`config.mk`:
```
export PLATFORM = ihp-sg13g2
export DESIGN_NAME = bl_count_array
export DESIGN_NICKNAME = d
export VERILOG_FILES = /design/src/rtl/bl_count_array_pkg.sv /design/src/rtl/bl_count_array_sat_alu.sv /design/src/rtl/bl_count_array.sv
export SDC_FILE = /design/constraint.sdc
export NUM_CORES = 1
export LEC_CHECK = 0
export BUFFER_PORTS_ARGS = -buffer_cell sg13g2_buf_2
export CAP_MARGIN = 20
export CORE_ASPECT_RATIO = 0.8
export CORE_MARGIN = 20
export CORE_UTILIZATION = 45
export CTS_CLUSTER_DIAMETER = 200
export DETAILED_ROUTE_END_ITERATION = 7
export SYNTH_ARGS = -nofsm -noshare
export SYNTH_HDL_FRONTEND = slang
export SYNTH_HIERARCHICAL = 1
export SYNTH_SLANG_ARGS = --single-unit
export TNS_END_PERCENT = 30
```
`constraint.sdc`:
```
create_clock -name clk -period 2.1 [get_ports clk]
set_clock_uncertainty 0.05 [all_clocks]
set_input_delay 0.21 -clock clk [delete_from_list [all_inputs] [get_ports clk]]
set_output_delay 0.21 -clock clk [all_outputs]
set_load 0.1 [all_outputs]
```
`src/rtl/bl_count_array_pkg.sv`:
```
// Shared Huffman-builder definitions used by the bit-length count array and
// its saturating update ALU.
//   - op_code encodings for read-modify-write ops
//   - default widths for the count array
//   - clear-sweep FSM state type
package bl_count_array_pkg;

  // Longest code length the tree builder produces.
  localparam int MAX_BL = 15;

  // Default count-array geometry (16 counters of 9 bits, 13-bit total).
  localparam int DEF_DEPTH = 16;
  localparam int DEF_AW    = 4;
  localparam int DEF_DW    = 9;
  localparam int DEF_TW    = DEF_DW + DEF_AW;

  // Op encodings.
  localparam logic [1:0] OP_RD   = 2'b00;
  localparam logic [1:0] OP_INC  = 2'b01;
  localparam logic [1:0] OP_DEC  = 2'b10;
  localparam logic [1:0] OP_INC2 = 2'b11;

  // Clear-sweep sequencer states.
  typedef enum logic {
    ST_IDLE  = 1'b0,
    ST_CLEAR = 1'b1
  } clr_state_e;

endpackage

```
`src/rtl/bl_count_array_sat_alu.sv`:
```
// Saturating counter update, purely combinational.
//   old_i     : current counter value
//   op_code_i : OP_RD / OP_INC / OP_DEC / OP_INC2
//   new_o     : value to write back, clamped to [0, 2^DW-1]
//   delta_o   : signed change actually applied (new_o - old_i), in -1..+2
//   sat_o     : the requested change was clamped
module bl_cnt_sat_alu
  import bl_count_array_pkg::*;
#(
  parameter int DW = DEF_DW
) (
  input  logic [DW-1:0]      old_i,
  input  logic [1:0]         op_code_i,
  output logic [DW-1:0]      new_o,
  output logic signed [2:0]  delta_o,
  output logic               sat_o
);

  // Two extra bits: one for the sign of a decrement below zero and one
  // so that (2^DW-1)+2 is still representable before clamping.
  localparam int XW = DW + 2;
  localparam logic [XW-1:0] MAXV = {2'b00, {DW{1'b1}}};

  logic signed [XW-1:0] ext;
  logic signed [XW-1:0] step;
  logic signed [XW-1:0] sum;
  logic signed [XW-1:0] diff;

  always_comb begin
    ext  = $signed({2'b00, old_i});
    step = '0;
    unique case (op_code_i)
      OP_INC:  step = XW'(1);
      OP_DEC:  step = XW'(-1);
      OP_INC2: step = XW'(2);
      default: step = '0;
    endcase
    sum   = ext + step;
    sat_o = 1'b0;
    new_o = sum[DW-1:0];
    if (sum < 0) begin
      new_o = '0;
      sat_o = 1'b1;
    end else if (sum > $signed(MAXV)) begin
      new_o = {DW{1'b1}};
      sat_o = 1'b1;
    end
    diff    = $signed({2'b00, new_o}) - ext;
    delta_o = diff[2:0];
  end

endmodule

```
`src/rtl/bl_count_array.sv`:
```
// Pipelined bit-length count array for the Huffman tree builder.
// DEPTH counters of DW bits with one read-modify-write op per cycle, a
// running total of all counters, sticky saturation flag and a clear sweep.
//
// Ports:
//   clk, rstN          clock, asynchronous active-low reset
//   clr_start          pulse: start clear sweep (ignored while sweeping)
//   op_valid/op_ready  op handshake
//   op_addr, op_code   counter index, 00 read / 01 +1 / 10 -1 / 11 +2
//   rd_valid, rd_data  pre-op value of op_addr, one cycle after acceptance
//   aux_addr/aux_data  independent registered read port (write-first)
//   total              sum of all counters
//   sat_err            sticky, set by any clamped op
//   busy               high for exactly DEPTH cycles during a sweep
//
// Handshake: an op is accepted on a rising edge where op_valid && op_ready.
// op_ready is registered and never depends on op_valid; it is low exactly
// while busy is high.
module bl_count_array
  import bl_count_array_pkg::*;
#(
  parameter int DEPTH = DEF_DEPTH,
  parameter int AW    = DEF_AW,
  parameter int DW    = DEF_DW,
  parameter int TW    = DEF_TW
) (
  input  logic          clk,
  input  logic          rstN,
  input  logic          clr_start,
  input  logic          op_valid,
  output logic          op_ready,
  input  logic [AW-1:0] op_addr,
  input  logic [1:0]    op_code,
  output logic          rd_valid,
  output logic [DW-1:0] rd_data,
  input  logic [AW-1:0] aux_addr,
  output logic [DW-1:0] aux_data,
  output logic [TW-1:0] total,
  output logic          sat_err,
  output logic          busy
);

  logic [DW-1:0] cnt_q [DEPTH];

  // Registered op (S1), processed in the following cycle (S2).
  logic          op_valid_q;
  logic [AW-1:0] op_addr_q;
  logic [1:0]    op_code_q;

  logic          rd_valid_q;
  logic [DW-1:0] rd_data_q;
  logic [DW-1:0] aux_data_q;
  logic [TW-1:0] total_q;
  logic          sat_err_q;

  clr_state_e    state_q;
  logic [AW-1:0] idx_q;
  logic          busy_q;
  logic          op_ready_q;

  logic          accept;
  logic          op_wr;
  logic          wr_en;
  logic [AW-1:0] wr_addr;
  logic [DW-1:0] wr_data;
  logic [DW-1:0] fwd_rd;
  logic [DW-1:0] fwd_aux;

  logic [DW-1:0]       alu_new;
  logic signed [2:0]   alu_delta;
  logic                alu_sat;
  logic signed [TW:0]  tot_sum;

  // rd_data_q already holds the pre-op value of the op in S2, so it is the
  // ALU operand; no second array read is needed.
  bl_cnt_sat_alu #(.DW(DW)) u_alu (
    .old_i     (rd_data_q),
    .op_code_i (op_code_q),
    .new_o     (alu_new),
    .delta_o   (alu_delta),
    .sat_o     (alu_sat)
  );

  assign accept = op_valid && op_ready_q;

  // An S2 op is dropped when a sweep is starting or running; its rd_data
  // has already been produced.
  assign op_wr = op_valid_q && (state_q == ST_IDLE) && !clr_start;

  // Single array write port shared by the sweep and the S2 writeback.
  always_comb begin
    wr_en   = 1'b0;
    wr_addr = op_addr_q;
    wr_data = alu_new;
    if (state_q == ST_CLEAR) begin
      wr_en   = 1'b1;
      wr_addr = idx_q;
      wr_data = '0;
    end else if (op_wr) begin
      wr_en = 1'b1;
    end
  end

  // Forward the write landing on this edge so a back-to-back op (or the aux
  // port) sees the committed value.
  assign fwd_rd  = (wr_en && (wr_addr == op_addr))  ? wr_data : cnt_q[op_addr];
  assign fwd_aux = (wr_en && (wr_addr == aux_addr)) ? wr_data : cnt_q[aux_addr];

  assign tot_sum = $signed({1'b0, total_q}) +
                   $signed({{(TW-2){alu_delta[2]}}, alu_delta});

  always_ff @(posedge clk or negedge rstN) begin
    if (!rstN) begin
      for (int i = 0; i < DEPTH; i++) cnt_q[i] <= '0;
    end else if (wr_en) begin
      cnt_q[wr_addr] <= wr_data;
    end
  end

  always_ff @(posedge clk or negedge rstN) begin
    if (!rstN) begin
      op_valid_q <= 1'b0;
      op_addr_q  <= '0;
      op_code_q  <= OP_RD;
      rd_valid_q <= 1'b0;
      rd_data_q  <= '0;
      aux_data_q <= '0;
    end else begin
      op_valid_q <= accept;
      rd_valid_q <= accept;
      aux_data_q <= fwd_aux;
      if (accept) begin
        op_addr_q <= op_addr;
        op_code_q <= op_code;
        rd_data_q <= fwd_rd;
      end
    end
  end

  always_ff @(posedge clk or negedge rstN) begin
    if (!rstN) begin
      total_q   <= '0;
      sat_err_q <= 1'b0;
    end else if ((state_q == ST_CLEAR) && (idx_q == '0)) begin
      total_q   <= '0;
      sat_err_q <= 1'b0;
    end else if (op_wr) begin
      total_q <= tot_sum[TW-1:0];
      if (alu_sat) sat_err_q <= 1'b1;
    end
  end

  // Clear-sweep sequencer.
  always_ff @(posedge clk or negedge rstN) begin
    if (!rstN) begin
      state_q    <= ST_IDLE;
      idx_q      <= '0;
      busy_q     <= 1'b0;
      op_ready_q <= 1'b1;
    end else begin
      unique case (state_q)
        ST_IDLE: begin
          if (clr_start) begin
            state_q    <= ST_CLEAR;
            idx_q      <= '0;
            busy_q     <= 1'b1;
            op_ready_q <= 1'b0;
          end
        end
        ST_CLEAR: begin
          idx_q <= idx_q + 1'b1;
          if (idx_q == AW'(DEPTH - 1)) begin
            state_q    <= ST_IDLE;
            busy_q     <= 1'b0;
            op_ready_q <= 1'b1;
          end
        end
        default: state_q <= ST_IDLE;
      endcase
    end
  end

  assign op_ready = op_ready_q;
  assign rd_valid = rd_valid_q;
  assign rd_data  = rd_data_q;
  assign aux_data = aux_data_q;
  assign total    = total_q;
  assign sat_err  = sat_err_q;
  assign busy     = busy_q;

endmodule

```
==> flow_summary.json, run 1 <==
{
  "status": "complete, but fails checks",
  "violations": "fanout limit",
  "synth.area.top_cells": "dfrbpq_1 47%, mux2_1 16%, mux4_1 14%",
  "worstPathRequired_ns": 2.30,
  "synth.distinct_cells": 41,
  "path_cells": "nor2b_1 > and3_1 > nand2b_1 > xor2_1 > a221oi_1 > nor2b_1 > buf_1 > mux2_1",
  "crit_path_max_fanout": 8,
  "place_inst": 983,
  "num-fill-cells": 2299,
  "synth_compound_area_share_pct": 5.22,
  "ys_seq_area_share_pct": 46.8,
  "tapcell.inserted": 0,
  "drc_errors": 0,
  "synth_largest_area_cell": "dfrbpq_1",
  "tritoncts": "built",
  "sw_frac_of_total_pct": 26.9,
  "dp_hpwl_um": 30800,
  "wl_metal3_um": 21400,
  "finalWirelength_um": 41600,
  "drive_gt1_share_pct": 14.8,
  "ys_warn_count": 4,
  "clock_sinks": 190,
  "synthSimpleGateAreaFrac_pct": 10.4,
  "syn_to_final_growth_pct": 10.6,
  "grt_pass1_wl_um": 62700,
  "final_common_cell": "dfrbpq_1",
  "crit_family": "simple AND/OR/NAND/NOR gates",
  "h-tree-depth": 5,
  "p_switching_w": 0.00376,
  "final_util_pct": 50.6,
  "fmax_ghz": 0.512,
  "power_density_nw_per_um2": 636,
  "power_w": 0.0140,
  "ir_drop_v": 0.00824,
  "postPlaceCellArea_um2": 20400,
  "cpPeakStageDelay_ns": 0.39,
  "syn_nets": 896,
  "avgSynthCellArea_um2": 22.5,
  "hold_viol": 0,
  "synthXorXnorAreaFrac_pct": 1.75,
  "first_pass_iters": 5,
  "portBuffers": 48,
  "ioPinCount": 49,
  "finalNetCount": 1050,
  "comb_power_share_pct": 28.3,
  "vias": 7745,
  "hold_slack_ns": 0.0382,
  "crit_buf_inv": 1,
  "syn_area_um2": 19900,
  "fin_area_um2": 22000,
  "crit_top_cell": "nor2b_1",
  "end_kind": "flip-flop",
  "period_share_pct": 93.0,
  "sequentialPowerShare_pct": 47.1,
  "core_area_um2": 43500,
  "synth_mux_area_share_pct": 29.8,
  "die_area_um2": 62700,
  "drtIter0Drc": 352,
  "worst_slew_pin_slew_ns": 0.498,
  "cts_made_buffers": 49,
  "report.final.slew_viol_count": 0,
  "ant_nets": 0,
  "instances_no_fill": 1039,
  "grt_pass1_vias": 8393,
  "setup_viol": 0,
  "max-cap-violations": 0,
  "cp.arrival_ns": 2.15,
  "p_leak_nw": 1500,
  "slew_headroom_pct": 80.1,
  "final_cell_mix": "181 x dfrbpq_1, 171 x mux2_1, 119 x buf_1, 72 x mux4_1, 65 x buf_2",
  "synth_comb_area_leader": "multiplexers",
  "rows": 49,
  "dr.max_layer_used": "Metal5",
  "grt-ovfl-total": 0,
  "die_x_um": 275,
  "start_util_pct": 45.7,
  "diodes": 0,
  "startpoint_type": "flip-flop",
  "grt_usage_pct": 8.75,
  "p_clk_share_pct": 24.6,
  "clockBufferDepth": 3,
  "antenna_found_initial": 0,
  "fp.dieH_um": 228,
  "wirelength_metal2_um": 19300,
  "post_drt_wl_per_cell_um": 40.0,
  "grt_max_degree": 17,
  "internal-power_w": 0.0102,
  "worstSkewPairLatency_ns": 0.38,
  "slowest_stage": "nor2b_1",
  "cts_setup_buffers": 0,
  "drv_fanout": 1,
  "hp-class": "in -> reg",
  "synth_top_area_share_pct": 46.8,
  "via_per_inst": 7.45,
  "gp_congestion": 0.494,
  "worst-setup-path-type": "reg -> reg",
  "synth_ff_type": "dfrbpq_1",
  "syn_inst": 882,
  "ys_seq_elements": 190,
  "clk_pin_slew_ns": 0.03,
  "cts_root_buf": "buf_8",
  "post-route-min-period_ns": 1.95,
  "wl_metal4_um": 844
}
-- registers in the layout, summed over array words and instances, names as in the netlist --
register,cells
state_q,1
busy,1
total,13
idx_q,4
sat_err,1
rd_data,9
cnt_q,144
aux_data,9
op_code_q,2
rd_valid,1
op_ready,1
op_addr_q,4
-- per-stage QoR --
step	TNS (ns)	setup WS (ns)
floorplan	0	0.0350
global placement	0	0.174
detailed placement	0	0.118
CTS	0	0.0660
global route	-0.0104	-0.0104
finish	0	0.147
-- cell usage after synthesis, types with 4 or more instances --
library cell,n
a21o_1,9
a21oi_1,10
a221oi_1,13
a22oi_1,46
and2_1,9
and3_1,5
buf_1,25
buf_2,23
buf_4,32
buf_8,8
dfrbpq_1,190
inv_1,18
mux2_1,171
mux2_2,4
mux4_1,72
nand2_1,47
nand2_2,4
nand2b_1,16
nand3_1,14
nand3b_1,13
nand4_1,17
nor2_1,20
nor2b_1,22
nor3_1,14
nor4_1,12
o21ai_1,16
or2_1,11
xnor2_1,11
xor2_1,13
-- kinds of logic after synthesis --
logic type / Yosys count
xor+xnor: 24
buf+inv: 108
flops: 190
compound gates: 94
simple gates: 219
mux: 247
-- per-layer routing --
| layer | vias up | track usage, % |
|---|---|---|
| Metal1 | 3819 | - |
| Metal2 | 3771 | 19.0 |
| Metal3 | 151 | 16.3 |
| Metal4 | 4 | 0 |
| Metal5 | - | 0 |
-- power by group through the flow --
stage	combinational, W	sequential (W)	clock [W]
6_report	0.00397	0.00658	0.00344
5_1_grt	0.00421	0.00667	0.00361
4_1_cts	0.00393	0.00659	0.00346
3_5_place_dp	0.00390	0.00663	0
3_3_place_gp	0.00390	0.00662	0
2_1_floorplan	0.00286	0.00689	0
-- worst reg2reg max path: stages, from the launching register on --
cell and delay, ns:
dfrbpq_1 0.27, nor2b_1 0.23, and3_1 0.18, nand2b_1 0.11
xor2_1 0.12, a221oi_1 0.14, nor2b_1 0.39, buf_1 0.21
mux2_1 0.12
-- area by class of cell --
type                            instances  area (µm²)  share of cell area [%]
Inverter                               19         105                   0.479
Clock inverter                          2        10.9                  0.0495
Multi-Input combinational cell        584        9390                    42.7
Clock buffer                           52        1530                    6.94
Timing Repair Buffer                  192        1630                    7.42
Sequential cell                       190        9320                    42.4
-- path summary, 6_finish.rpt --
check                             start      endpoint  slack (ns)  cells past startpoint
setup / recovery           op_code_q[1]     cnt_q[25]        0.15                      8
hold / removal               op_addr[3]  op_addr_q[3]        0.04                      2
setup reg to reg           op_code_q[1]     cnt_q[25]        0.15                      8
hold reg to reg                    busy          busy        0.26                      1
max in group asynchronous          rstN     cnt_q[75]        1.28                      4
min in group asynchronous          rstN    cnt_q[141]        0.07                      2
-- what timing repair did --
action | in CTS | in global routing
gates resized for setup | 0 | 4
hold buffers | 2 | 0
endpoints found under the setup margin | 0 | 9
endpoints found under the hold margin | 2 | 0
Note: power is estimated with default switching activity, not from simulation.
==> run 2, diff against run 1 <==
--- a/config.mk
+++ b/config.mk
@@ -8,10 +8,12 @@
 export BUFFER_PORTS_ARGS = -buffer_cell sg13g2_buf_2
 export CAP_MARGIN = 20
 export CORE_ASPECT_RATIO = 0.8
-export CORE_MARGIN = 20
-export CORE_UTILIZATION = 45
+export CORE_MARGIN = 24
+export CORE_UTILIZATION = 60
 export CTS_CLUSTER_DIAMETER = 200
 export DETAILED_ROUTE_END_ITERATION = 7
+export HOLD_SLACK_MARGIN = 0.12
+export PLACE_DENSITY = 0.8
 export SYNTH_ARGS = -nofsm -noshare
 export SYNTH_HDL_FRONTEND = slang
 export SYNTH_HIERARCHICAL = 1
==> flow_summary.json, run 2 (synthesis gave the netlist of run 1 again) <==
{
  "wl_metal4_um": 1470,
  "largest-register": "cnt_q",
  "post_drt_wl_per_cell_um": 38.6,
  "diodes": 0,
  "grt_setup_unrepaired": "no",
  "antenna_found_initial": 0,
  "clockBufferDepth": 3,
  "gp_congestion": 0.494,
  "final_util_pct": 68.2,
  "max-cap-violations": 0,
  "drtIter0Drc": 501,
  "wl_metal3_um": 18400,
  "dp_hpwl_um": 28800,
  "drc_errors": 0,
  "period_share_pct": 92.9,
  "clk_pin_slew_ns": 0.03,
  "power_density_nw_per_um2": 635,
  "start_util_pct": 61.7,
  "via_per_inst": 7.60,
  "cts_made_buffers": 49,
  "fin_area_um2": 22000,
  "h-tree-depth": 5,
  "grt_pass1_vias": 8051,
  "finalWirelength_um": 40000,
  "portBuffers": 48,
  "tapcell.inserted": 0,
  "post-route-min-period_ns": 1.95,
  "startpoint_type": "flip-flop",
  "setup_viol": 0,
  "syn_to_final_growth_pct": 10.5,
  "power_w": 0.0140,
  "worst-setup-path-type": "reg -> reg",
  "multi_input_area_um2": 9400,
  "worstSkewPairLatency_ns": 0.38,
  "cts_root_buf": "buf_8",
  "grt_usage_pct": 9.76,
  "crit_path_end": "total[12]",
  "hold_viol": 0,
  "crit_path_max_fanout": 7,
  "end_kind": "flip-flop",
  "p_leak_nw": 804,
  "worst_slew_pin_slew_ns": 0.490,
  "die_area_um2": 53000,
  "r2r_setup_slack_ns": 0.15,
  "worstPathRequired_ns": 2.31,
  "num-fill-cells": 1364,
  "core_area_um2": 32200,
  "ant_nets": 0,
  "drv_fanout": 1,
  "tritoncts": "built",
  "cp.arrival_ns": 2.16,
  "grt_pass1_wl_um": 59700,
  "setup_tns_ns": 0,
  "rows": 42,
  "fmax_ghz": 0.513,
  "first_pass_iters": 5,
  "report.final.slew_viol_count": 0,
  "slew_headroom_pct": 80.5,
  "grt-ovfl-total": 0,
  "vias": 7867,
  "status": "complete, but fails checks",
  "final_cell_mix": "181 x dfrbpq_1, 171 x mux2_1, 115 x buf_1, 72 x mux4_1, 64 x buf_2",
  "seqCellArea_um2": 9320,
  "drive_gt1_share_pct": 14.6,
  "hp-class": "in -> async",
  "fp.dieH_um": 211,
  "clock_sinks": 190,
  "finalNetCount": 1046,
  "grt_max_degree": 17,
  "wirelength_metal2_um": 20000,
  "r2r_start": "rd_data[2]",
  "largest_register_ffs": 144,
  "crit_start": "rd_data[2]",
  "reg2reg_depth": 10,
  "postPlaceCellArea_um2": 20200,
  "final_common_cell": "dfrbpq_1",
  "ir_drop_v": 0.0105,
  "reg2reg_to": "total[12]",
  "violations": "fanout limit",
  "ioPinCount": 49,
  "die_x_um": 251
}
[run 2: changes by cell type in the layout (fill, tap and decap cells not counted), moves of 2 or more]
cell / previous run / this run
dlygate4sd3_1: 2 / 8
buf_1: 119 / 115
buf_4: 5 / 2
nor2b_1: 22 / 19
nor2b_2: 1 / 4
buf_8: 37 / 35
[run 2: worst max-delay path, cell delays in order, from the launching register on]
cell and delay, ns:
dfrbpq_2 0.22, nor3_2 0.16, o21ai_1 0.14, and2_2 0.14, nor4_2 0.20, nor2_1 0.12
a21o_1 0.14, a21oi_2 0.19, nand4_1 0.21, a221oi_1 0.17, nand2b_1 0.10
[run 2: worst min path at each step]
| stage | startpoint | endpoint | slack (ns) | cells after the start |
|---|---|---|---|---|
| 6_report | rstN | total[10] | 0.19 | 2 |
| 5_1_grt | rstN | total[10] | 0.16 | 2 |
| 4_1_cts | rstN | total[10] | 0.16 | 2 |
| 3_5_place_dp | op_ready | op_ready | 0.26 | 1 |
| 3_3_place_gp | sat_err | sat_err | 0.24 | 2 |
| 2_1_floorplan | op_ready | op_ready | 0.24 | 1 |
[run 2: routing by layer]
| metal | part of all wire (%) | track usage [%] | vias up |
|---|---|---|---|
| Metal4 | 3.7 | 0.00814 | 8 |
| Metal3 | 46 | 16.3 | 255 |
| Metal2 | 50 | 23.4 | 3790 |
| Metal5 | 0.15 | 0 | - |
| Metal1 | - | - | 3814 |
[run 2: report_power, final]
group,internal (W),switching [W]
Combinational,0.00184,0.00208
Clock,0.00228,0.00115
Sequential,0.00609,0.000519
[run 2: timing repair]
| item | CTS | global route |
|---|---|---|
| gates resized for setup | 0 | 7 |
| setup buffers | 0 | 3 |
| endpoints found under the hold margin | 14 | 0 |
| hold buffers | 8 | 0 |
| setup endpoints to repair | 0 | 28 |
[run 2: layout make-up]
cell class              instances  share of cell area (%)
clock inverters                 2                  0.0496
flip-flops and latches        190                    42.4
repair buffers                188                    7.28
clock buffers                  52                    6.95
inverters                      19                   0.479
multi-input cells             584                    42.8
[run 2: per-stage QoR]
stage	setup slack, ns	hold slack (ns)	std cells
2_1_floorplan	0.0350	0.241	882
3_3_place_gp	0.177	0.242	970
3_5_place_dp	0.0518	0.258	970
4_1_cts	0.0366	0.157	1032
5_1_grt	0.0302	0.158	1035
6_report	0.149	0.192	1035
==> run 3, diff against run 2 <==
==> constraint.sdc (replaced) <==
create_clock -name clk -period 2.1 [get_ports clk]
set_clock_uncertainty 0.05 [all_clocks]
set_input_delay 0.105 -clock clk [delete_from_list [all_inputs] [get_ports clk]]
set_output_delay 0.105 -clock clk [all_outputs]
set_load 0.1 [all_outputs]
==> flow_summary.json, run 3 (synthesis gave the netlist of run 1 again) <==
{
  "status": "complete, but fails checks",
  "violations": "fanout limit",
  "grt_pass1_vias": 8130,
  "clockBufferDepth": 3,
  "r2r_start": "op_code_q[0]",
  "final_cell_mix": "181 x dfrbpq_1, 171 x mux2_1, 123 x buf_1, 72 x mux4_1, 56 x buf_2",
  "postPlaceCellArea_um2": 20300,
  "fp.dieH_um": 211,
  "core_area_um2": 32200,
  "post_drt_wl_per_cell_um": 37.4,
  "ioPinCount": 49,
  "dp_slack_ns": 0.0954,
  "crit_family": "simple AND/OR/NAND/NOR gates",
  "slew_headroom_pct": 80.8,
  "hp-class": "in -> reg",
  "cts_root_buf": "buf_8",
  "end_kind": "flip-flop",
  "power_w": 0.0139,
  "place_inst": 973,
  "startpoint_type": "flip-flop",
  "drive_gt1_share_pct": 13.4,
  "gp_congestion": 0.485,
  "path_cells": "buf_1 > and2_1 > nand4_1 > buf_1 > nand2_1 > mux2_2 > nor2b_1 > nor2b_1 > buf_1 > mux2_1",
  "start_util_pct": 61.7,
  "first_pass_iters": 5,
  "die_x_um": 251,
  "power_density_nw_per_um2": 633,
  "syn_to_final_growth_pct": 10.4,
  "slowest_stage": "nor2b_1",
  "finalNetCount": 1048,
  "tapcell.inserted": 0,
  "crit_start": "op_code_q[0]",
  "worstSkewPairLatency_ns": 0.38,
  "min_from": "aux_addr[1]",
  "grt_setup_unrepaired": "yes",
  "cp.arrival_ns": 2.20,
  "die_area_um2": 53000,
  "crit_top_cell": "buf_1",
  "max-cap-violations": 0,
  "post-route-min-period_ns": 1.99,
  "grt_usage_pct": 9.62,
  "crit_buf_inv": 3,
  "drtIter0Drc": 516,
  "setup_tns_ns": 0,
  "period_share_pct": 94.9,
  "largest_register_ffs": 144,
  "crit_path_max_fanout": 8,
  "num-fill-cells": 1368,
  "worst_slew_pin_slew_ns": 0.481,
  "worstPathRequired_ns": 2.30,
  "diodes": 0,
  "grt_pass1_wl_um": 59200,
  "drc_errors": 0,
  "clk_pin_slew_ns": 0.03,
  "report.final.slew_viol_count": 0,
  "grt_max_degree": 17,
  "cts_made_buffers": 49,
  "hold_viol": 0,
  "rows": 42,
  "h-tree-depth": 5,
  "largest-register": "cnt_q",
  "p_leak_nw": 810,
  "ant_nets": 0,
  "finalWirelength_um": 38700,
  "cpPeakStageDelay_ns": 0.30,
  "clock_sinks": 190,
  "dp_hpwl_um": 28900,
  "final_common_cell": "dfrbpq_1",
  "instances_no_fill": 1035,
  "antenna_found_initial": 0,
  "worst-setup-path-type": "reg -> reg",
  "tritoncts": "built",
  "setup_viol": 0,
  "worst_slack_ns": 0.108,
  "drv_fanout": 1,
  "fin_area_um2": 21900,
  "ir_drop_v": 0.0102,
  "fmax_ghz": 0.502,
  "grt-ovfl-total": 0,
  "via_per_inst": 7.52,
  "vias": 7783,
  "portBuffers": 48
}
[run 3: cell types whose count changed in the layout (fill, tap and decap cells not counted)]
| cell | change |
|---|---|
| buf_8 | +1 |
| buf_1 | +8 |
| nor2b_1 | +3 |
| buf_2 | -8 |
| nand2b_2 | -1 |
| nand2b_1 | +1 |
| nor2b_2 | -3 |
| buf_4 | -1 |
[run 3: final cells by class]
| type | instances | area (µm²) | area share (%) |
|---|---|---|---|
| multi-input cells | 584 | 9390 | 42.8 |
| flip-flops and latches | 190 | 9320 | 42.5 |
| repair buffers | 190 | 1610 | 7.33 |
| clock buffers | 50 | 1510 | 6.89 |
| inverters | 19 | 105 | 0.479 |
| clock inverters | 2 | 10.9 | 0.0496 |
[run 3: worst min-delay path, cell delays in order]
cell	delay, ns
buf_2	0.13
nand3_1	0.07
nand3_1	0.08
mux2_1	0.14
[run 3: final timing paths]
path                       slack [ns]  depth (start not counted)          end
hold reg to reg                  0.25                          2      sat_err
min in group asynchronous        0.42                          3     cnt_q[3]
hold / removal                   0.15                          4  aux_data[6]
setup reg to reg                 0.11                         10    cnt_q[83]
max in group asynchronous        0.94                          5   cnt_q[107]
setup / recovery                 0.11                         10    cnt_q[83]
[run 3: through the flow]
stage               hold slack [ns]  util (%)
floorplan                     0.152         -
global placement              0.242      62.9
detailed placement            0.253      62.9
CTS                           0.125      68.0
global route                  0.155      68.1
finish                        0.147      68.1
[run 3: layer usage]
layer	up-vias	wire (µm)	GRT usage [%]
Metal1	3821	-	-
Metal3	249	18300	16.9
Metal2	3709	19000	22.0
Metal5	-	4	0
Metal4	4	1300	0.0814
[run 3: what timing repair did]
item / CTS / global route
hold buffers: 8 / 0
endpoints found under the hold margin: 28 / 0
setup buffers: 0 / 2
gates resized for setup: 0 / 3
endpoints found under the setup margin: 0 / 8
[run 3: power breakdown]
part | switching, W | internal [W]
sequential | 0.000513 | 0.00609
clock | 0.00112 | 0.00227
combinational | 0.00204 | 0.00185
